This run uses the IHP SG13G2 PDK with a modified .lib file. The gates' delay, capacitance and power values were changed, so the results differ from those of the original IHP SG13G2. The other PDK files (.lef, .gds, wire RC) are unchanged.

`config.mk`:
```
export PLATFORM = ihp-sg13g2
export DESIGN_NAME = cmd_issuer
export DESIGN_NICKNAME = d
export VERILOG_FILES = /design/src/rtl/cmd_pkg.sv /design/src/rtl/cmd_byte_tx.sv /design/src/rtl/cmd_issuer.sv
export SDC_FILE = /design/constraint.sdc
export NUM_CORES = 1
export LEC_CHECK = 0
export BUFFER_PORTS_ARGS = -buffer_cell sg13g2_buf_2
export CORE_MARGIN = 24
export CORE_UTILIZATION = 50
export CTS_CLUSTER_DIAMETER = 200
export CTS_CLUSTER_SIZE = 4
export DETAILED_ROUTE_END_ITERATION = 16
export GPL_TIMING_DRIVEN = 1
export LIB_FILES = /design/modified/sg13g2_stdcell_typ_1p20V_25C.lib
export PLACE_DENSITY_LB_ADDON = 0.15
export SLEW_MARGIN = 10
export SYNTH_ARGS = -nofsm -noshare
export SYNTH_HDL_FRONTEND = slang
export SYNTH_HIERARCHICAL = 1
export SYNTH_SLANG_ARGS = --single-unit
```
`constraint.sdc`:
```
create_clock -name clk -period 1.78 [get_ports clk]
set_input_delay 0.356 -clock clk [delete_from_list [all_inputs] [get_ports clk]]
set_output_delay 0.356 -clock clk [all_outputs]
set_load 0.02 [all_outputs]
```
`src/rtl/cmd_pkg.sv`:
```
// Shared definitions for the command byte protocol (issuer and reader side):
// opcodes, ack byte, FSM encodings and response lengths.
package cmd_pkg;

  typedef enum logic [1:0] {
    OP_SET_THRESHOLD = 2'd0,
    OP_SET_FREQUENCY = 2'd1,
    OP_READ_MAX      = 2'd2,
    OP_READ_CHANNEL  = 2'd3
  } op_e;

  localparam logic [7:0] OPC_SET_THRESHOLD = 8'h54;
  localparam logic [7:0] OPC_SET_FREQUENCY = 8'h46;
  localparam logic [7:0] OPC_READ_MAX      = 8'h4D;
  localparam logic [7:0] OPC_READ_CHANNEL  = 8'h43;
  localparam logic [7:0] ACK_BYTE          = 8'h06;

  localparam logic [1:0] RESP_LEN_WRITE = 2'd1;
  localparam logic [1:0] RESP_LEN_READ  = 2'd2;

  typedef enum logic [2:0] {
    ST_IDLE      = 3'd0,
    ST_SEND_OP   = 3'd1,
    ST_SEND_ARG  = 3'd2,
    ST_SEND_CHK  = 3'd3,
    ST_WAIT_RESP = 3'd4,
    ST_DONE      = 3'd5
  } state_e;

  typedef enum logic [0:0] {
    TX_IDLE = 1'b0,
    TX_GAP  = 1'b1
  } tx_state_e;

  function automatic logic [7:0] opcode_byte(input op_e op);
    logic [7:0] b;
    case (op)
      OP_SET_THRESHOLD: b = OPC_SET_THRESHOLD;
      OP_SET_FREQUENCY: b = OPC_SET_FREQUENCY;
      OP_READ_MAX:      b = OPC_READ_MAX;
      OP_READ_CHANNEL:  b = OPC_READ_CHANNEL;
      default:          b = OPC_SET_THRESHOLD;
    endcase
    return b;
  endfunction

  // Read ops carry one extra response byte when the check byte is enabled.
  function automatic logic [1:0] resp_len(input op_e op, input logic chk_en);
    logic [1:0] n;
    if (op == OP_READ_MAX || op == OP_READ_CHANNEL) begin
      n = chk_en ? (RESP_LEN_READ + 2'd1) : RESP_LEN_READ;
    end else begin
      n = RESP_LEN_WRITE;
    end
    return n;
  endfunction

endpackage

```
`src/rtl/cmd_byte_tx.sv`:
```
// Single command byte handshake: waits for Tx_Ready, strobes the byte for one
// cycle, then counts out the inter-byte gap and pulses done_o at its end.
module cmd_byte_tx
  import cmd_pkg::*;
#(
  parameter int GAP_CYCLES = 16,
  parameter int CNT_W      = 17
) (
  input  logic       clk,
  input  logic       reset,
  input  logic       send_i,
  input  logic [7:0] byte_i,
  input  logic       tx_ready_i,
  output logic [7:0] cmd_o,
  output logic       cmd_valid_o,
  output logic       done_o
);

  tx_state_e        state_q, state_d;
  logic [CNT_W-1:0] cnt_q, cnt_d;

  always_ff @(posedge clk) begin
    if (reset) begin
      state_q <= TX_IDLE;
      cnt_q   <= '0;
    end else begin
      state_q <= state_d;
      cnt_q   <= cnt_d;
    end
  end

  // Strobe is combinational on Tx_Ready so the byte goes out in the ready cycle.
  always_comb begin
    state_d     = state_q;
    cnt_d       = cnt_q;
    cmd_o       = 8'h00;
    cmd_valid_o = 1'b0;
    done_o      = 1'b0;
    case (state_q)
      TX_IDLE: begin
        if (send_i && tx_ready_i) begin
          cmd_o       = byte_i;
          cmd_valid_o = 1'b1;
          cnt_d       = CNT_W'(GAP_CYCLES);
          state_d     = TX_GAP;
        end else begin
          state_d = TX_IDLE;
        end
      end
      TX_GAP: begin
        if (cnt_q <= CNT_W'(1)) begin
          cnt_d   = '0;
          done_o  = 1'b1;
          state_d = TX_IDLE;
        end else begin
          cnt_d = cnt_q - CNT_W'(1);
        end
      end
      default: begin
        state_d = TX_IDLE;
        cnt_d   = '0;
      end
    endcase
  end

endmodule

```
`src/rtl/cmd_issuer.sv`:
```
// cmd_issuer: turns one request into a framed command byte sequence and collects
// the response with a per-byte timeout. Define CMD_ISSUER_CHECKSUM_EN for the XOR check byte + chk_err.
module cmd_issuer
  import cmd_pkg::*;
#(
  parameter int GAP_CYCLES     = 16,
  parameter int TIMEOUT_CYCLES = 100000,
  parameter int CNT_W          = 17
) (
  input  logic        clk,
  input  logic        reset,
  input  logic        req_valid,
  input  logic [1:0]  req_op,
  input  logic [7:0]  req_arg,
  output logic        req_ready,
  output logic [7:0]  Command,
  output logic        Cmd_Valid,
  input  logic        Tx_Ready,
  input  logic [7:0]  Resp_Byte,
  input  logic        Resp_Valid,
  output logic [15:0] resp_data,
  output logic        done,
`ifdef CMD_ISSUER_CHECKSUM_EN
  output logic        timeout_err,
  output logic        chk_err
`else
  output logic        timeout_err
`endif
);

`ifdef CMD_ISSUER_CHECKSUM_EN
  localparam logic CHK_EN = 1'b1;
  logic chk_q, chk_d;
`else
  localparam logic CHK_EN = 1'b0;
`endif

  state_e           state_q, state_d;
  op_e              op_q, op_d;
  logic [7:0]       arg_q, arg_d;
  logic [15:0]      resp_q, resp_d;
  logic             tmo_q, tmo_d;
  logic [1:0]       rcv_q, rcv_d;
  logic [CNT_W-1:0] cnt_q, cnt_d;
  logic             tx_send_s, tx_done_s;
  logic [7:0]       tx_byte_s;

  cmd_byte_tx #(
    .GAP_CYCLES(GAP_CYCLES),
    .CNT_W     (CNT_W)
  ) u_byte_tx (
    .clk        (clk),
    .reset      (reset),
    .send_i     (tx_send_s),
    .byte_i     (tx_byte_s),
    .tx_ready_i (Tx_Ready),
    .cmd_o      (Command),
    .cmd_valid_o(Cmd_Valid),
    .done_o     (tx_done_s)
  );

  always_ff @(posedge clk) begin
    if (reset) begin
      state_q <= ST_IDLE;
      op_q    <= OP_SET_THRESHOLD;
      arg_q   <= 8'h00;
      resp_q  <= 16'h0000;
      tmo_q   <= 1'b0;
      rcv_q   <= 2'd0;
      cnt_q   <= '0;
`ifdef CMD_ISSUER_CHECKSUM_EN
      chk_q   <= 1'b0;
`endif
    end else begin
      state_q <= state_d;
      op_q    <= op_d;
      arg_q   <= arg_d;
      resp_q  <= resp_d;
      tmo_q   <= tmo_d;
      rcv_q   <= rcv_d;
      cnt_q   <= cnt_d;
`ifdef CMD_ISSUER_CHECKSUM_EN
      chk_q   <= chk_d;
`endif
    end
  end

  always_comb begin
    state_d   = state_q;
    op_d      = op_q;
    arg_d     = arg_q;
    resp_d    = resp_q;
    tmo_d     = tmo_q;
    rcv_d     = rcv_q;
    cnt_d     = cnt_q;
    tx_send_s = 1'b0;
    tx_byte_s = 8'h00;
`ifdef CMD_ISSUER_CHECKSUM_EN
    chk_d     = chk_q;
`endif
    case (state_q)
      ST_IDLE: begin
        if (req_valid) begin
          op_d    = op_e'(req_op);
          arg_d   = req_arg;
          resp_d  = 16'h0000;
          tmo_d   = 1'b0;
          rcv_d   = 2'd0;
`ifdef CMD_ISSUER_CHECKSUM_EN
          chk_d   = 1'b0;
`endif
          state_d = ST_SEND_OP;
        end else begin
          state_d = ST_IDLE;
        end
      end
      ST_SEND_OP: begin
        tx_send_s = 1'b1;
        tx_byte_s = opcode_byte(op_q);
        if (tx_done_s) begin
          state_d = ST_SEND_ARG;
        end else begin
          state_d = ST_SEND_OP;
        end
      end
      ST_SEND_ARG: begin
        tx_send_s = 1'b1;
        tx_byte_s = arg_q;
        if (tx_done_s) begin
`ifdef CMD_ISSUER_CHECKSUM_EN
          state_d = ST_SEND_CHK;
`else
          cnt_d   = CNT_W'(TIMEOUT_CYCLES);
          state_d = ST_WAIT_RESP;
`endif
        end else begin
          state_d = ST_SEND_ARG;
        end
      end
      ST_SEND_CHK: begin
        tx_send_s = 1'b1;
        tx_byte_s = opcode_byte(op_q) ^ arg_q;
        if (tx_done_s) begin
          cnt_d   = CNT_W'(TIMEOUT_CYCLES);
          state_d = ST_WAIT_RESP;
        end else begin
          state_d = ST_SEND_CHK;
        end
      end
      // A byte arriving in the counter's last cycle wins over the timeout.
      ST_WAIT_RESP: begin
        if (Resp_Valid) begin
          rcv_d = rcv_q + 2'd1;
`ifdef CMD_ISSUER_CHECKSUM_EN
          if (rcv_q == 2'd2) begin
            chk_d = (Resp_Byte != (resp_q[15:8] ^ resp_q[7:0]));
          end else begin
            resp_d = {resp_q[7:0], Resp_Byte};
          end
`else
          resp_d = {resp_q[7:0], Resp_Byte};
`endif
          if (rcv_d == resp_len(op_q, CHK_EN)) begin
            state_d = ST_DONE;
          end else begin
            cnt_d = CNT_W'(TIMEOUT_CYCLES);
          end
        end else if (cnt_q <= CNT_W'(1)) begin
          tmo_d   = 1'b1;
          state_d = ST_DONE;
        end else begin
          cnt_d = cnt_q - CNT_W'(1);
        end
      end
      ST_DONE: begin
        state_d = ST_IDLE;
      end
      default: begin
        state_d = ST_IDLE;
      end
    endcase
  end

  assign req_ready   = (state_q == ST_IDLE);
  assign done        = (state_q == ST_DONE);
  assign resp_data   = resp_q;
  assign timeout_err = tmo_q;
`ifdef CMD_ISSUER_CHECKSUM_EN
  assign chk_err     = chk_q;
`endif

endmodule

```
`ihp-sg13g2_excerpts/config.mk`:
```
# Excerpt of ihp-sg13g2/config.mk
# A value set with ?= is a default, which the design's own settings replace.
export DONT_USE_CELLS += \
sg13g2_lgcp_1 \
sg13g2_sighold \
sg13g2_slgcp_1 \
sg13g2_dfrbp_2
export MIN_ROUTING_LAYER    ?= Metal2
export MAX_ROUTING_LAYER    ?= Metal5
```
`ihp-sg13g2_excerpts/tech.lef`:
```
# Excerpt of ihp-sg13g2/lef/sg13g2_tech.lef
LAYER Metal2
  TYPE ROUTING ;
  DIRECTION VERTICAL ;
  PITCH 0.48 ;
  WIDTH 0.20 ;
END Metal2
LAYER Metal3
  TYPE ROUTING ;
  DIRECTION HORIZONTAL ;
  PITCH 0.42 ;
  WIDTH 0.20 ;
END Metal3
LAYER Metal4
  TYPE ROUTING ;
  DIRECTION VERTICAL ;
  PITCH 0.48 ;
  WIDTH 0.20 ;
END Metal4
LAYER Metal5
  TYPE ROUTING ;
  DIRECTION HORIZONTAL ;
  PITCH 0.42 ;
  WIDTH 0.20 ;
END Metal5
# Excerpt of ihp-sg13g2/lef/sg13g2_stdcell.lef
SITE CoreSite
  CLASS CORE ;
  SIZE 0.48 BY 3.78 ;
END CoreSite
```
`ihp-sg13g2_excerpts/setRC.tcl`:
```
# Excerpt of ihp-sg13g2/setRC.tcl
# Resistance in kohm and capacitance in pF, per um of wire. Final timing uses extracted values instead.
set_layer_rc -layer Metal2 -resistance 2.53519E-03 -capacitance 1.69121E-04
set_layer_rc -layer Metal3 -resistance 1.54329E-03 -capacitance 1.82832E-04
set_layer_rc -layer Metal4 -resistance 6.31424E-04 -capacitance 1.66454E-04
set_layer_rc -layer Metal5 -resistance 6.84051E-04 -capacitance 8.57431E-05
set_wire_rc -signal -resistance 2.07259E-03 -capacitance 1.73072E-04
set_wire_rc -clock -resistance 2.48603E-03 -capacitance 1.44812E-04
```
`ihp-sg13g2_excerpts/modified/cells.lib`:
```
/* modified .lib: these are not the original PDK's values */
/* Excerpt of the modified library that the flow read. It holds, for a selection of cell families,
   the type with the most instances after synthesis of the first run. Some cells of the worst setup
   path after layout of the first run are included. Delay tables are given for some arcs of that
   path, cut to the rows and columns near its slews and loads. Further tables are examples, with
   their first few index points only. Everything else is left out. */
/* /design/modified/sg13g2_stdcell_typ_1p20V_25C.lib (modified) */
library (sg13g2_stdcell_typ_1p20V_25C) {
  delay_model : table_lookup;
  capacitive_load_unit (1,pf);
  leakage_power_unit : "1pW";
  time_unit : "1ns";
  voltage_unit : "1V";
  nom_voltage : 1.2;
  power_lut_template (POWER_7x7ds1) {
    variable_1 : input_transition_time;
    variable_2 : total_output_net_capacitance;
  }
  lu_table_template (TIMING_DELAY_7x7ds1) {
    variable_1 : input_net_transition;
    variable_2 : total_output_net_capacitance;
  }
  power_lut_template (passive_POWER_7x1ds1) {
    variable_1 : input_transition_time;
  }
  cell (sg13g2_a21oi_1) {
    area : 9.072;
    cell_leakage_power : 85.8578;
    pin (Y) {
      direction : "output";
      function : "!((A1*A2)+B1)";
      max_capacitance : 0.3;
      timing () {
        related_pin : "A1";
        timing_sense : negative_unate;
        timing_type : combinational;
        cell_rise (TIMING_DELAY_7x7ds1) {
          index_1 ("0.0186, 0.0966");
          index_2 ("0.001, 0.0234");
          values ( \
            "0.0661434, 0.251971", \
            "0.102433, 0.297738" \
          );
        }
      }
    }
    pin (A1) {
      direction : "input";
      capacitance : 0.00313448;
    }
    pin (A2) {
      direction : "input";
      capacitance : 0.00317147;
    }
    pin (B1) {
      direction : "input";
      capacitance : 0.00299342;
    }
  }
  cell (sg13g2_and2_1) {
    area : 9.072;
    cell_leakage_power : 147.243;
    pin (X) {
      direction : "output";
      function : "(A*B)";
      max_capacitance : 0.3;
      timing () {
        related_pin : "B";
        timing_sense : positive_unate;
        timing_type : combinational;
        cell_rise (TIMING_DELAY_7x7ds1) {
          index_1 ("0.0186, 0.0966");
          index_2 ("0.001, 0.0234");
          values ( \
            "0.0907064, 0.178825", \
            "0.130281, 0.21941" \
          );
        }
      }
    }
    pin (A) {
      direction : "input";
      capacitance : 0.00310192;
    }
    pin (B) {
      direction : "input";
      capacitance : 0.00309407;
    }
  }
  cell (sg13g2_and3_2) {
    area : 12.7008;
    pin (X) {
      direction : "output";
      function : "(A*B*C)";
      max_capacitance : 0.6;
      timing () {
        related_pin : "A";
        timing_sense : positive_unate;
        timing_type : combinational;
        cell_rise (TIMING_DELAY_7x7ds1) {
          index_1 ("0.0186, 0.0966");
          index_2 ("0.001, 0.0468");
          values ( \
            "0.143436, 0.256818", \
            "0.187758, 0.301994" \
          );
        }
      }
    }
    pin (A) {
      direction : "input";
      capacitance : 0.00311644;
    }
    pin (B) {
      direction : "input";
      capacitance : 0.00307923;
    }
    pin (C) {
      direction : "input";
      capacitance : 0.00308396;
    }
  }
  cell (sg13g2_buf_1) {
    area : 7.2576;
    cell_leakage_power : 82.7377;
    pin (X) {
      direction : "output";
      function : "A";
      max_capacitance : 0.3;
    }
    pin (A) {
      direction : "input";
      capacitance : 0.00219549;
    }
  }
  cell (sg13g2_buf_2) {
    area : 9.072;
    pin (X) {
      direction : "output";
      function : "A";
      max_capacitance : 0.6;
      timing () {
        related_pin : "A";
        timing_sense : positive_unate;
        timing_type : combinational;
        cell_rise (TIMING_DELAY_7x7ds1) {
          index_1 ("0.0186, 0.0966, 0.174");
          index_2 ("0.001, 0.0468");
          values ( \
            "0.0869059, 0.195613", \
            "0.144938, 0.255321", \
            "0.182486, 0.295165" \
          );
        }
      }
    }
    pin (A) {
      direction : "input";
      capacitance : 0.00254068;
    }
  }
  cell (sg13g2_dfrbpq_1) {
    area : 48.9888;
    cell_leakage_power : 352.256;
    pin (Q) {
      direction : "output";
      function : "IQ";
      max_capacitance : 0.3;
    }
    pin (CLK) {
      direction : "input";
      capacitance : 0.00290816;
      internal_power () {
        rise_power (passive_POWER_7x1ds1) {
          index_1 ("0.0186, 0.0966, 0.174");
          values ( \
            "0.0122619, 0.0118332, 0.0118625" \
          );
        }
      }
    }
    pin (D) {
      direction : "input";
      capacitance : 0.0014906;
    }
    pin (RESET_B) {
      direction : "input";
      capacitance : 0.00534099;
    }
    ff (IQ,IQN) {
      clear : "RESET_B'";
      clocked_on : "CLK";
      next_state : "D";
    }
  }
  cell (sg13g2_dfrbpq_2) {
    area : 50.8032;
    pin (Q) {
      direction : "output";
      function : "IQ";
      max_capacitance : 0.6;
      timing () {
        related_pin : "CLK";
        timing_sense : non_unate;
        timing_type : rising_edge;
        cell_rise (TIMING_DELAY_7x7ds1) {
          index_1 ("0.0186, 0.0966");
          index_2 ("0.001, 0.0468");
          values ( \
            "0.197625, 0.282309", \
            "0.241933, 0.326606" \
          );
        }
      }
    }
    pin (CLK) {
      direction : "input";
      capacitance : 0.00291801;
    }
    pin (D) {
      direction : "input";
      capacitance : 0.00149444;
    }
    pin (RESET_B) {
      direction : "input";
      capacitance : 0.00538726;
    }
    ff (IQ,IQN) {
      clear : "RESET_B'";
      clocked_on : "CLK";
      next_state : "D";
    }
  }
  cell (sg13g2_inv_1) {
    area : 5.4432;
    cell_leakage_power : 41.5821;
    pin (Y) {
      direction : "output";
      function : "!(A)";
      max_capacitance : 0.3;
      timing () {
        related_pin : "A";
        timing_sense : negative_unate;
        timing_type : combinational;
        cell_rise (TIMING_DELAY_7x7ds1) {
          index_1 ("0.0186, 0.0966");
          index_2 ("0.001, 0.0234");
          values ( \
            "0.0316696, 0.130741", \
            "0.0613434, 0.196164" \
          );
        }
      }
    }
    pin (A) {
      direction : "input";
      capacitance : 0.00235131;
    }
  }
  cell (sg13g2_nand2_1) {
    area : 7.2576;
    cell_leakage_power : 74.746;
    pin (Y) {
      direction : "output";
      function : "!(A*B)";
      max_capacitance : 0.3;
      timing () {
        related_pin : "A";
        timing_sense : negative_unate;
        timing_type : combinational;
        cell_rise (TIMING_DELAY_7x7ds1) {
          index_1 ("0.0186, 0.0966");
          index_2 ("0.001, 0.0234, 0.039");
          values ( \
            "0.0386206, 0.147663, 0.221163", \
            "0.0742995, 0.220172, 0.296295" \
          );
        }
      }
      internal_power () {
        related_pin : "B";
        rise_power (POWER_7x7ds1) {
          index_1 ("0.0186, 0.0966, 0.174");
          index_2 ("0.001, 0.0234, 0.039");
          values ( \
            "0.00151534, 0.00162995, 0.00161078", \
            "0.00139683, 0.0015242, 0.00152824", \
            "0.00148721, 0.0014763, 0.00150512" \
          );
        }
      }
    }
    pin (A) {
      direction : "input";
      capacitance : 0.00236646;
    }
    pin (B) {
      direction : "input";
      capacitance : 0.00244206;
    }
  }
  cell (sg13g2_nor2_1) {
    area : 7.2576;
    cell_leakage_power : 92.8743;
    pin (Y) {
      direction : "output";
      function : "!(A+B)";
      max_capacitance : 0.3;
      internal_power () {
        related_pin : "B";
        rise_power (POWER_7x7ds1) {
          index_1 ("0.0186, 0.0966");
          index_2 ("0.001, 0.0234");
          values ( \
            "0.00221144, 0.00262507", \
            "0.00212886, 0.0023743" \
          );
        }
      }
    }
    pin (A) {
      direction : "input";
      capacitance : 0.00374004;
    }
    pin (B) {
      direction : "input";
      capacitance : 0.00359044;
    }
  }
  cell (sg13g2_nor2_2) {
    area : 10.8864;
    pin (Y) {
      direction : "output";
      function : "!(A+B)";
      max_capacitance : 0.3;
      timing () {
        related_pin : "A";
        timing_sense : negative_unate;
        timing_type : combinational;
        cell_fall (TIMING_DELAY_7x7ds1) {
          index_1 ("0.0186, 0.0966, 0.174");
          index_2 ("0.001, 0.0234, 0.039");
          values ( \
            "0.024827, 0.0533577, 0.0718103", \
            "0.0513344, 0.0965643, 0.119375", \
            "0.0662433, 0.125777, 0.154437" \
          );
        }
      }
      timing () {
        related_pin : "B";
        timing_sense : negative_unate;
        timing_type : combinational;
        cell_rise (TIMING_DELAY_7x7ds1) {
          index_1 ("0.0186, 0.0966, 0.174");
          index_2 ("0.001, 0.0234, 0.039");
          values ( \
            "0.0326139, 0.104283, 0.152224", \
            "0.0541641, 0.139904, 0.188921", \
            "0.0652533, 0.169694, 0.223046" \
          );
        }
      }
    }
    pin (A) {
      direction : "input";
      capacitance : 0.00713808;
    }
    pin (B) {
      direction : "input";
      capacitance : 0.00689331;
    }
  }
  cell (sg13g2_o21ai_1) {
    area : 9.072;
    cell_leakage_power : 129.173;
    pin (Y) {
      direction : "output";
      function : "!((A1+A2)*B1)";
      max_capacitance : 0.3;
      timing () {
        related_pin : "A1";
        timing_sense : negative_unate;
        timing_type : combinational;
        cell_rise (TIMING_DELAY_7x7ds1) {
          index_1 ("0.0186, 0.0966, 0.174");
          index_2 ("0.001, 0.0234");
          values ( \
            "0.0755309, 0.252699", \
            "0.107744, 0.289316", \
            "0.128689, 0.320654" \
          );
        }
      }
    }
    pin (A1) {
      direction : "input";
      capacitance : 0.00286582;
    }
    pin (A2) {
      direction : "input";
      capacitance : 0.00283951;
    }
    pin (B1) {
      direction : "input";
      capacitance : 0.00272819;
    }
  }
  cell (sg13g2_or4_1) {
    area : 14.5152;
    cell_leakage_power : 129.073;
    pin (X) {
      direction : "output";
      function : "(A+B+C+D)";
      max_capacitance : 0.3;
      timing () {
        related_pin : "A";
        timing_sense : positive_unate;
        timing_type : combinational;
        cell_rise (TIMING_DELAY_7x7ds1) {
          index_1 ("0.0186, 0.0966");
          index_2 ("0.001, 0.0234, 0.039");
          values ( \
            "0.110782, 0.224993, 0.297457", \
            "0.181433, 0.295394, 0.367882" \
          );
        }
      }
    }
    pin (A) {
      direction : "input";
      capacitance : 0.00315718;
    }
    pin (B) {
      direction : "input";
      capacitance : 0.00304652;
    }
    pin (C) {
      direction : "input";
      capacitance : 0.00300656;
    }
    pin (D) {
      direction : "input";
      capacitance : 0.00290639;
    }
  }
  cell (sg13g2_tiehi) {
    area : 7.2576;
    cell_leakage_power : 72.5826;
    pin (L_HI) {
      direction : "output";
      function : "1";
    }
  }
  cell (sg13g2_xnor2_1) {
    area : 14.5152;
    cell_leakage_power : 148.023;
    pin (Y) {
      direction : "output";
      function : "!(A^B)";
      max_capacitance : 0.3;
      timing () {
        related_pin : "A";
        timing_sense : non_unate;
        timing_type : combinational;
        cell_rise (TIMING_DELAY_7x7ds1) {
          index_1 ("0.0186, 0.0966, 0.174");
          index_2 ("0.001, 0.0234");
          values ( \
            "0.0946492, 0.324362", \
            "0.142572, 0.380334", \
            "0.172342, 0.428679" \
          );
        }
      }
    }
    pin (A) {
      direction : "input";
      capacitance : 0.00517205;
    }
    pin (B) {
      direction : "input";
      capacitance : 0.00468125;
    }
  }
}
```
Results with the modified .lib:
After elaboration in Yosys (flattened, before gate mapping)
Cells that the tools add are included.
Widths: inputs -> output; s select.
Storage, ports and cells
  register bits after elaboration: 67
  output and inout port bits: 28
  logic and storage cells: 89
Operators by class
  $add $sub $neg: 3
  $lt $le $gt $ge: 2
  eq/ne operators: 19
  multiplexer cells: 41
  bitwise gates (word level): 2
  reductions and logical operators: 13
Operators with widths (number)
  $mux 17: 6
  $pmux 17 s2: 2
  $le 17x1->1 const B: 2
  $sub 17x1->17 const B: 2
  $mux 16: 2
  $pmux 16 s2: 1
  $pmux 8 s4: 1
  $mux 8: 3
  $pmux 8 s3: 1
  $mux 3: 5
  $pmux 3 s5: 1
  $mux 2: 6
  $ne 3x3->1 const B: 4
  $mux 1: 10
  $ne 2x2->1 const B: 4
  $reduce_and 4->1: 2
  $xor 8x8->8: 1
  $eq 3x2->1 const B: 2
  $eq 3x3->1 const B: 2
  $eq 2x2->1 const B: 2
  $ne 2x1->1 const B: 2
  $pmux 1 s2: 2
  $pmux 2 s2: 1
  $reduce_and 2->1: 2
  other kinds (13): 14

Logic depth before layout (Yosys ltp)
Gate-level depths: netlist of the first run.
  depth after elaboration: 9
  mapped depth: 8
  mapped depth without buffers: 7

By module
Netlist of the first run, hierarchy kept.
By module, submodules not included
  cmd_issuer: times used 1, cells each 309, area each 4785.6 µm²
  cmd_byte_tx: times used 1, cells each 133, area each 1939.4 µm²

Least setup slack after synthesis of the first run
OpenSTA, ideal clock, no wires.
  kind: register to register
  start point: register u_byte_tx.cnt_q[13]
  end point: register, netlist name cnt_q[15]
  setup time: 0.160 ns
  arrival time: 1.811 ns
  required time: 1.620 ns
  path slack: -0.191 ns
  cell stages (with the launch flop): 8
  buffers on the path: 0
  clock period less this slack: 1.971 ns
  cell sequence: dfrbpq_1 or3_1 nor3_1 and3_1 and2_1 a21oi_2 or4_1 a21oi_2
RTL lines
  start, declared: RTL line cmd_byte_tx.sv:20  | logic [CNT_W-1:0] cnt_q, cnt_d;
  start signal, assigned: RTL line cmd_byte_tx.sv:28  | cnt_q <= cnt_d;

Cells and area after synthesis of the first run, for the excerpt's cell types
Instances and area
  dfrbpq_1: number 67, area of all instances 3282.2 µm²
  nor2_1: number 56, area of all instances 406.4 µm²
  nand2_1: number 50, area of all instances 362.9 µm²
  a21oi_1: number 37, area of all instances 335.7 µm²
  o21ai_1: number 28, area of all instances 254.0 µm²
  and2_1: number 21, area of all instances 190.5 µm²
  inv_1: number 17, area of all instances 92.5 µm²
  buf_1: number 12, area of all instances 87.1 µm²
  buf_2: number 7, area of all instances 63.5 µm²
  or4_1: number 4, area of all instances 58.1 µm²
  xnor2_1: number 4, area of all instances 58.1 µm²
  tiehi: number 2, area of all instances 14.5 µm²
  types not in the excerpt (19): number 137, area of all instances 1519.6 µm²
  total: number 442, area of all instances 6725.1 µm²

Cell delays on the worst setup path of the routed design of the first run
Loads are pin plus wire capacitance. Wire resistance can move a delay away from a plain table lookup.
Start of the path
  kind: register to output
  launch clock arrival: 0.5400 ns
Arc by arc
  dfrbpq_2: arc CLK -> Q, transitions rise -> rise, input wire delay 0.0000 ns, slew at the input 0.0567 ns, fanout 5, load 0.0356 pF, cell delay 0.2830 ns
  nor2_2: arc A -> Y, transitions rise -> fall, input wire delay 0.0001 ns, slew at the input 0.0974 ns, fanout 2, load 0.0116 pF, cell delay 0.0729 ns
  nor2_2: arc B -> Y, transitions fall -> rise, input wire delay 0.0001 ns, slew at the input 0.0449 ns, fanout 2, load 0.0094 pF, cell delay 0.0684 ns
  and3_2: arc A -> X, transitions rise -> rise, input wire delay 0.0001 ns, slew at the input 0.0614 ns, fanout 5, load 0.0304 pF, cell delay 0.2406 ns
  buf_8: arc A -> X, transitions rise -> rise, input wire delay 0.0004 ns, slew at the input 0.1099 ns, fanout 6, load 0.0259 pF, cell delay 0.1671 ns
  and2_1: arc B -> X, transitions rise -> rise, input wire delay 0.0004 ns, slew at the input 0.0464 ns, fanout 1, load 0.0066 pF, cell delay 0.1269 ns
  buf_2: arc A -> X, transitions rise -> rise, input wire delay 0.0001 ns, slew at the input 0.0515 ns, fanout 1, load 0.0308 pF, cell delay 0.1823 ns
End of the path
  arrival time: 1.6831 ns
  required time: 1.4240 ns
  path slack: -0.2591 ns

Results with the modified .lib:
==> flow_metrics.py, run 1 <==
metrics = {
    "status": {
        "outcome": "finished, violations left",
        "violations": "fanout limit, setup timing",
    },
    "placement": {
        "dp_slack_ps": -121,
        "portBuffers": 50,
        "place.gp.congestion": 0.479,
        "dp_hpwl_um": 10700,
    },
    "layout": {
        "drive_gt1_share_pct": 23.1,
        "area_growth_pct": 35.9,
        "nets": 670,
        "diodes": 0,
    },
    "die": {
        "rows": 30,
        "core_um2": 13100,
        "die_x_um": 164,
        "start_util_pct": 51.3,
        "taps": 0,
        "fp.dieH_um": 164,
        "die-area_um2": 26900,
        "ios": 51,
    },
    "synth": {
        "syn_avg_cell_area_um2": 15.2,
        "synthesis.instances": 442,
        "syn_area_um2": 6730,
        "yosysWarningCount": 4,
        "synthDistinctLibCells": 31,
        "ys_seq_elements": 67,
        "ys_seq_area_share_pct": 48.8,
    },
    "drt": {
        "totalWireLength_um": 14400,
        "first_pass_iters": 4,
        "route.detailed.drc": 0,
        "viasPerCell": 5.57,
        "ant_nets": 0,
        "dr.first_iter.drc_count": 268,
        "num_vias": 3667,
        "wl_per_cell_um": 21.8,
    },
    "power_and_ir_drop": {
        "netSwitchingFraction_pct": 19.5,
        "ir_worst_vdd_mv": 5.89,
        "p_seq_share_pct": 48.8,
        "combinationalPowerShare_pct": 18.4,
        "p_leak_nw": 331,
        "switchingPower_mw": 0.967,
        "p_clk_share_pct": 32.8,
        "internal_power_mw": 4.00,
        "pwr_density_cell_nw_per_um2": 543,
    },
    "cts": {
        "clk_pin_slew_ps": 60,
        "numCtsBuffers": 17,
        "cts.sinks": 67,
        "insertion_delay_ps": 540,
        "clockRootBuffer": "buf_4",
        "cts_tree": "done",
        "cts_buffer_depth": 2,
        "h-tree-depth": 4,
    },
    "sta": {
        "drv_fanout": 1,
        "period_share_pct": 115,
        "hold_violations": 0,
        "relSlewSlack_pct": 83.5,
        "rsz0062_at_grt": "yes",
        "max_freq_mhz": 490,
        "worst_slack_ps": -259,
        "maxSlewViolCount": 0,
        "finalHoldWorstSlack_ps": 75.5,
        "setup_violations": 14,
        "fin_crit_ps": 2040,
        "clock_skew_ps": 4.52,
        "worstMarginPinSlew_ps": 413,
    },
    "hold_path": {
        "min_path_type": "input port to register",
    },
    "global_route": {
        "grt_pass1_wl_um": 22600,
        "grt_pass1_vias": 3614,
        "overflow": 0,
        "grt_usage_pct": 7.33,
        "grt_max_degree": 17,
        "antenna_found_initial": 0,
    },
    "critical_path": {
        "path_class": "register to output pin",
        "endpoint_kind": "output pin",
        "critPathArrivalTime_ps": 1680,
        "worstPathMaxFanout": 6,
        "crit_required_ps": 1420,
        "start_kind": "register",
    },
    "run": {
        "maxCapViolations": 0,
    },
}
## cells in the mapped netlist (all sizes together)
cell type  number  area share, %
a221oi          5            1.1
xor2            4           0.86
buf            21            2.7
nand4           5           0.81
a22oi          24            3.9
a21oi          42            6.1
nor4            8            1.9
nor2b           9            1.2
inv            17            1.4
tiehi           2           0.22
or2             2           0.27
or3             3           0.57
xnor2           4           0.86
or4             4           0.86
nand3          10            1.3
and2           21            2.8
nor3           28            3.9
and4            2           0.43
nor2           56            6.0
nand2b         16            2.2
o21ai          28            3.8
nand3b          6            1.1
nand2          50            5.4
a21o            2           0.38
dfrbpq         67             49
and3            6            1.1
## registers in the layout, summed over array words and instances (netlist names)
| signal | cells |
|---|---|
| cnt_q | 17 |
| arg_q | 8 |
| u_byte_tx/cnt_q | 17 |
| timeout_err | 1 |
| resp_data | 16 |
| op_q | 2 |
| rcv_q | 2 |
| state_q | 3 |
| u_byte_tx/state_q | 1 |
## layout make-up
class,instances,area [um^2]
multi-input cells,335,3250
tie cells,67,486
fillers,636,3980
flip-flops and latches,67,3290
inverters,17,99.8
repair buffers,142,1500
clock buffers,30,510
## worst max-delay path: stages (launching register included)
cell	delay, ps
dfrbpq_2	280
nor2_2	70
nor2_2	70
and3_2	240
buf_8	170
and2_1	130
buf_2	180
## repair_timing
action,in CTS,in global routing
endpoints found under the setup margin,28,45
hold buffers,0,0
pin swaps,16,16
gates cloned,0,0
endpoints found under the hold margin,0,0
gates resized for setup,36,23
setup buffers,8,9
## power groups by stage
stage	Sequential, mW	Clock [mW]	Combinational (mW)
after floorplan	2.45	0	0.474
after global placement	2.45	0	0.739
after detailed placement	2.45	0	0.754
after CTS	2.42	1.65	0.791
after global routing	2.43	1.74	0.997
final	2.42	1.63	0.914
## layer usage
layer / part of all wire (%) / global-route usage [%] / vias up / routed length, um
Metal1: - / - / 1951 / -
Metal2: 59 / 20.6 / 1626 / 8460
Metal3: 37 / 9.93 / 90 / 5380
Metal5: 0 / 0 / - / 0
Metal4: 3.7 / 0.102 / 0 / 534
## final timing paths
path	to	slack, ps	depth (start not counted)	from
worst max-delay path	Command[6]	-260	6	state_q[0]$_SDFFE_PP0P_
worst min-delay path	arg_q[3]$_SDFFE_PP0P_	80	3	req_arg[3]
worst max register to register	cnt_q[16]$_SDFFE_PP0P_	-10	8	u_byte_tx/cnt_q[4]$_SDFFE_PP0P_
worst min register to register	resp_data[11]$_SDFFE_PP0P_	400	2	resp_data[11]$_SDFFE_PP0P_
## stage by stage
step / utilization [%] / instance area [um^2] / total power [mW] / TNS, ps / instances
2_1_floorplan: - / 7220 / 2.93 / -47.1 / 507
3_3_place_gp: 62.2 / 8160 / 3.19 / -41.6 / 612
3_5_place_dp: 62.2 / 8160 / 3.21 / -1030 / 612
4_1_cts: 68.4 / 8970 / 4.86 / -2020 / 650
5_1_grt: 69.7 / 9140 / 5.17 / -5510 / 658
6_report: 69.7 / 9140 / 4.96 / -2070 / 658
## cells in the final DEF, fill, tap and decap left out, types with 5 or more instances in the layout
master,instances
nand3_1,10
a22oi_1,24
nand3b_1,6
nor3_2,7
nand2_2,8
buf_2,72
a21oi_2,6
buf_8,38
dfrbpq_2,7
tiehi,67
nand4_1,5
nand2_1,42
inv_1,15
dfrbpq_1,60
a221oi_1,5
o21ai_1,28
and2_1,20
nor2b_1,9
nor3_1,21
nand2b_1,16
buf_1,60
a21oi_1,36
nor2_1,53
## logic make-up (layout without fill, tap and decap cells)
group,after synthesis,in the layout,share of synthesized area (%)
AND/OR/NAND/NOR,226,226,30.0
AO/OA/AOI/OAI,101,101,15.2
flip-flops,67,67,48.8
buffers and inverters,38,189,4.05
XOR/XNOR,8,8,1.73
other,2,67,0.216
Power figures use the tool's default switching activity.
==> run 2, diff against run 1 <==
--- a/config.mk
+++ b/config.mk
@@ -8,7 +8,7 @@
 export BUFFER_PORTS_ARGS = -buffer_cell sg13g2_buf_2
 export CORE_MARGIN = 24
 export CORE_UTILIZATION = 50
-export CTS_CLUSTER_DIAMETER = 200
+export CTS_BUF_LIST = sg13g2_buf_8
 export CTS_CLUSTER_SIZE = 4
 export DETAILED_ROUTE_END_ITERATION = 16
 export GPL_TIMING_DRIVEN = 1
Results with the modified .lib:
==> flow_metrics.py, run 2 (same netlist as run 1, synthesis figures left out) <==
metrics = {
    "status": {
        "outcome": "finished, violations left",
        "violations": "fanout limit, setup timing",
    },
    "global_route": {
        "grt_usage_pct": 7.20,
        "grtUsagemetal4_pct": 0.102,
        "antenna_found_initial": 0,
        "busiest_layer": "Metal2",
        "grt_pass1_wl_um": 22200,
        "grt_pass1_vias": 3602,
        "use_metal3_pct": 10.0,
        "metal2_usage_pct": 19.9,
        "overflow": 0,
        "grt_max_degree": 17,
    },
    "drt": {
        "wl_metal3_um": 5230,
        "wl_per_cell_um": 21.0,
        "ant_nets": 0,
        "viasPerCell": 5.53,
        "first_pass_iters": 5,
        "totalWireLength_um": 13700,
        "route.detailed.drc": 0,
        "drt-metal2-wl_um": 8030,
        "wl_metal4_um": 474,
        "num_vias": 3608,
        "dr.first_iter.drc_count": 251,
    },
    "die": {
        "start_util_pct": 51.3,
        "rows": 30,
        "die_x_um": 164,
        "fp.dieH_um": 164,
        "taps": 0,
        "die-area_um2": 26900,
        "ios": 51,
        "core_um2": 13100,
    },
    "sta": {
        "fin_tns_setup_ps": -290,
        "worstMarginPinSlew_ps": 406,
        "maxSlewViolCount": 0,
        "drv_fanout": 1,
        "max_freq_mhz": 546,
        "rsz0062_at_grt": "yes",
        "fin_crit_ps": 1830,
        "hold_violations": 0,
        "period_share_pct": 103,
        "worst_slack_ps": -52.5,
        "clock_skew_ps": 4.45,
        "relSlewSlack_pct": 83.8,
        "setup_violations": 9,
    },
    "hold_path": {
        "holdPathStages": 3,
        "min_to": "arg_q[3]$_SDFFE_PP0P_",
        "hp-start": "req_arg[3]",
        "min_path_type": "input port to register",
    },
    "cts": {
        "h-tree-depth": 4,
        "clockRootBuffer": "buf_8",
        "cts_buffer_depth": 2,
        "cts_tree": "done",
        "insertion_delay_ps": 370,
        "clk_pin_slew_ps": 50,
        "cts.sinks": 67,
        "numCtsBuffers": 17,
    },
    "critical_path": {
        "path_class": "register to output pin",
        "cp_common_cell": "nor2_2",
        "worstPathMaxFanout": 6,
        "crit_required_ps": 1420,
        "cp_slowest_stage_delay_ps": 270,
        "path_cells": "nor2_2 -> nor2_2 -> and3_2 -> buf_8 -> and2_1 -> buf_2",
        "critPathSlowestCell": "dfrbpq_2",
        "r2r_end": "cnt_q[4]$_SDFFE_PP0P_",
        "endpoint_kind": "output pin",
        "rr_startpoint": "u_byte_tx/cnt_q[4]$_SDFFE_PP0P_",
        "reg2reg_depth": 8,
        "start_kind": "register",
        "r2r_slack_ps": -10,
        "critPathArrivalTime_ps": 1480,
    },
    "layout": {
        "final_common_cell": "tiehi",
        "area_growth_pct": 33.6,
        "drive_gt1_share_pct": 19.4,
        "fin_area_um2": 8980,
        "layout_common_cells": "tiehi, dfrbpq_1, buf_1, buf_2, nor2_1",
        "nets": 665,
        "diodes": 0,
    },
    "placement": {
        "portBuffers": 50,
        "place.gp.congestion": 0.479,
        "dpl-instance-area_um2": 8160,
        "dp_hpwl_um": 10700,
        "dp_slack_ps": -121,
    },
    "run": {
        "maxCapViolations": 0,
    },
    "power_and_ir_drop": {
        "ir_worst_vdd_mv": 10.7,
        "p_total_mw": 4.76,
        "pwr_density_cell_nw_per_um2": 529,
        "p_leak_nw": 338,
    },
}
## run 2: cell types whose count changed in the layout (fill, tap and decap cells not counted), moves of 2 or more
cell,delta
buf_2,-15
inv_1,+13
buf_8,-2
dfrbpq_1,+2
dfrbpq_2,-2
nand2_1,+2
nand2_2,-2
nor3_1,+2
nor3_2,-2
## run 2: layout make-up
class,instances,area [um^2]
multi-input cells,335,3220
repair buffers,137,1420
clock inverters,13,70.8
fillers,659,4140
flip-flops and latches,67,3290
clock buffers,17,401
inverters,17,96.2
tie cells,67,486
## run 2: layer usage
layer	vias to the layer above	part of all wire (%)
Metal1	1943	-
Metal2	1564	58
Metal3	101	38
Metal4	0	3.5
Metal5	-	0
## run 2: power by group
part           switching, mW  internal, mW
clock                  0.433          1.01
combinational          0.458         0.426
sequential            0.0466          2.38
total                  0.938          3.82
## run 2: worst max-delay path by stage
stage | start | endpoint | slack, ps | depth (start not counted)
CTS | state_q[1]$_SDFFE_PP0P_ | Command[2] | -70 | 6
floorplan | u_byte_tx/cnt_q[13]$_SDFFE_PP0P_ | cnt_q[10]$_SDFFE_PP0P_ | -30 | 7
detailed placement | Resp_Valid | cnt_q[0]$_SDFFE_PP0P_ | -120 | 7
global route | state_q[1]$_SDFFE_PP0P_ | Command[7] | -160 | 6
global placement | u_byte_tx/cnt_q[10]$_SDFFE_PP0P_ | cnt_q[4]$_SDFFE_PP0P_ | -40 | 8
finish | state_q[0]$_SDFFE_PP0P_ | Command[6] | -50 | 6
## run 2: repair_timing
action / CTS / global route
gates resized for setup: 29 / 14
gates cloned: 0 / 0
pin swaps: 13 / 13
setup buffers: 6 / 5
hold buffers: 0 / 0
endpoints found under the setup margin: 27 / 43
## run 2: metrics by stage
| stage | hold WS (ps) | utilization, % | instances |
|---|---|---|---|
| after floorplan | 356 | - | 507 |
| final | 253 | 68.5 | 653 |
| after global routing | 234 | 68.5 | 653 |
| after global placement | 374 | 62.2 | 612 |
| after detailed placement | 380 | 62.2 | 612 |
| after CTS | 231 | 67.6 | 648 |
## run 2: critical path, delay by kind of cell (launching register included)
family	cells	cell delay, ps
buffers and inverters	2	330
flip-flops	1	270
AND/OR/NAND/NOR	4	510
==> run 3, diff against run 2 <==
--- a/config.mk
+++ b/config.mk
@@ -5,6 +5,7 @@
 export SDC_FILE = /design/constraint.sdc
 export NUM_CORES = 1
 export LEC_CHECK = 0
+export ABC_AREA = 1
 export BUFFER_PORTS_ARGS = -buffer_cell sg13g2_buf_2
 export CORE_MARGIN = 24
 export CORE_UTILIZATION = 50
Results with the modified .lib:
==> flow_metrics.py, run 3 <==
metrics = {
    "layout": {
        "nets": 723,
        "area_growth_pct": 37.6,
        "final_common_cell": "buf_1",
        "stdcell_count": 711,
        "num-fill-cells": 660,
        "diodes": 0,
        "layout_common_cells": "buf_1, nor2_1, tiehi, buf_2, dfrbpq_1",
        "drive_gt1_share_pct": 25.6,
    },
    "die": {
        "fp.dieH_um": 164,
        "core_um2": 13200,
        "ios": 51,
        "taps": 0,
        "die-area_um2": 27000,
        "rows": 30,
        "start_util_pct": 51.3,
        "die_x_um": 164,
    },
    "drt": {
        "drt-metal2-wl_um": 7290,
        "first_pass_iters": 4,
        "totalWireLength_um": 13600,
        "ant_nets": 0,
        "wl_metal3_um": 6030,
        "viasPerCell": 5.18,
        "wl_metal4_um": 277,
        "route.detailed.drc": 0,
        "dr.first_iter.drc_count": 164,
        "top_layer": "Metal4",
        "wl_per_cell_um": 19.1,
        "num_vias": 3682,
    },
    "status": {
        "violations": "fanout limit, setup timing",
        "outcome": "finished, violations left",
    },
    "critical_path": {
        "start_kind": "register",
        "rr_startpoint": "u_byte_tx/cnt_q[3]$_SDFFE_PP0P_",
        "crit_required_ps": 1420,
        "endpoint_kind": "output pin",
        "endpoint": "Command[3]",
        "r2r_end": "cnt_q[8]$_SDFFE_PP0P_",
        "worstPathMaxFanout": 3,
        "r2r_slack_ps": -30,
        "critPathArrivalTime_ps": 1560,
        "startpoint": "state_q[1]$_SDFFE_PP0P_",
        "path_class": "register to output pin",
        "reg2reg_depth": 12,
    },
    "synth": {
        "yosysWarningCount": 4,
        "ys_seq_area_share_pct": 48.6,
        "synth_most_common_cell": "nor2_1",
        "synthesis.instances": 469,
        "ys_top_cells_by_area": "dfrbpq_1, nor2_1, a21oi_1",
        "ys_seq_elements": 67,
        "synth_flop_cell": "dfrbpq_1",
        "ys_top_cells_by_count": "nor2_1, dfrbpq_1, inv_1",
        "syn_area_um2": 6750,
        "yosys.area.top_type": "dfrbpq_1",
        "synth_top_cell_area_share_pct": 48.6,
        "synthDistinctLibCells": 29,
        "syn_avg_cell_area_um2": 14.4,
    },
    "global_route": {
        "grt_pass1_wl_um": 21800,
        "overflow": 0,
        "antenna_found_initial": 0,
        "grt_usage_pct": 6.97,
        "grt_pass1_vias": 3824,
        "grt_max_degree": 17,
    },
    "sta": {
        "max_freq_mhz": 521,
        "drv_fanout": 1,
        "finalHoldWorstSlack_ps": 266,
        "worst_slack_ps": -141,
        "fin_crit_ps": 1920,
        "rsz0062_at_grt": "yes",
        "period_share_pct": 108,
        "relSlewSlack_pct": 88.5,
        "setup_violations": 12,
        "maxSlewViolCount": 0,
        "hold_violations": 0,
        "clock_skew_ps": 12.5,
        "worstMarginPinSlew_ps": 288,
    },
    "hold_path": {
        "holdPathStages": 3,
        "min_path_type": "input port to register",
    },
    "cts": {
        "numCtsBuffers": 17,
        "cts.sinks": 67,
        "clk_pin_slew_ps": 50,
        "cts_buffer_depth": 2,
        "cts_tree": "done",
        "clockRootBuffer": "buf_8",
        "insertion_delay_ps": 370,
        "h-tree-depth": 4,
    },
    "power_and_ir_drop": {
        "ir_worst_vdd_mv": 13.1,
        "pwr_density_cell_nw_per_um2": 500,
        "p_leak_nw": 320,
    },
    "placement": {
        "dp.cells": 645,
        "portBuffers": 50,
        "place.gp.congestion": 0.527,
        "dp_hpwl_um": 10100,
    },
    "run": {
        "maxCapViolations": 0,
    },
}
run 3: cell count changes after synthesis, sizes merged, moves of 6 or more:
cell | before | now
nor2 | 56 | 110
inv | 17 | 51
nor2b | 9 | 34
nand3b | 6 | 0
o21ai | 28 | 38
and2 | 21 | 0
nand2 | 50 | 40
and3 | 6 | 0
buf | 21 | 15
nand2b | 16 | 4
run 3: what timing repair did:
item                       in CTS  in global routing
gates resized for setup        36                 46
hold endpoints to repair        0                  0
pin swaps                      14                 32
hold buffers                    0                  0
setup buffers                  21                 21
setup endpoints to repair      20                 42
run 3: cell type report:
type	count	area [um^2]	share of cell area, %
multi-input combinational	334	3160	34.1
sequential	67	3300	35.5
timing repair buffer	162	1550	16.7
clock buffer	17	401	4.32
tie	67	486	5.23
clock inverter	13	70.8	0.762
inverter	51	321	3.46
run 3: metal layers:
layer | up-vias | track usage, %
Metal3 | 62 | 11.5
Metal4 | 0 | 0
Metal1 | 1995 | -
Metal5 | - | 0
Metal2 | 1625 | 17.0
run 3: cells by family (layout without fill, tap and decap cells):
kind of cell | Yosys count | in the layout | share of synthesized area, %
simple gates | 223 | 223 | 28.3
buf+inv | 66 | 243 | 6.80
compound gates | 106 | 106 | 15.0
other cells | 2 | 67 | 0.215
xor+xnor | 5 | 5 | 1.07
flops | 67 | 67 | 48.6
run 3: through the flow:
stage	power (mW)	setup TNS, ps	utilization, %	setup WS (ps)	cell area [um^2]
6_report	4.65	-917	70.5	-141	9290
5_1_grt	4.83	-3460	70.5	-238	9290
4_1_cts	4.59	-1260	67.8	-163	8940
3_5_place_dp	3.09	-357	61.8	-74.4	8140
3_3_place_gp	3.08	-60.5	61.8	-33.8	8140
2_1_floorplan	2.85	-686	-	-62.1	7230
run 3: critical path: stages (launching register included):
cell and delay, ps:
dfrbpq_2 260, inv_8 50, nor2_2 90, inv_4 70
buf_8 120, a21oi_2 110, a21oi_2 80, o21ai_1 130
nor2b_1 130, buf_2 160
run 3: worst min path at each step:
stage | from | to | slack [ps]
after floorplan | arg_q[2]$_SDFFE_PP0P_ | arg_q[2]$_SDFFE_PP0P_ | 340
after global placement | arg_q[2]$_SDFFE_PP0P_ | arg_q[2]$_SDFFE_PP0P_ | 370
after detailed placement | arg_q[4]$_SDFFE_PP0P_ | arg_q[4]$_SDFFE_PP0P_ | 370
after CTS | Resp_Byte[6] | resp_data[6]$_SDFFE_PP0P_ | 240
after global routing | Resp_Byte[0] | resp_data[0]$_SDFFE_PP0P_ | 230
final | Resp_Byte[6] | resp_data[6]$_SDFFE_PP0P_ | 270
run 3: where the power goes:
group,switching [mW],total [mW],internal [mW]
clock network,0.447,1.46,1.01
registers,0.0292,2.39,2.37
logic,0.446,0.796,0.350
total,0.921,4.65,3.73
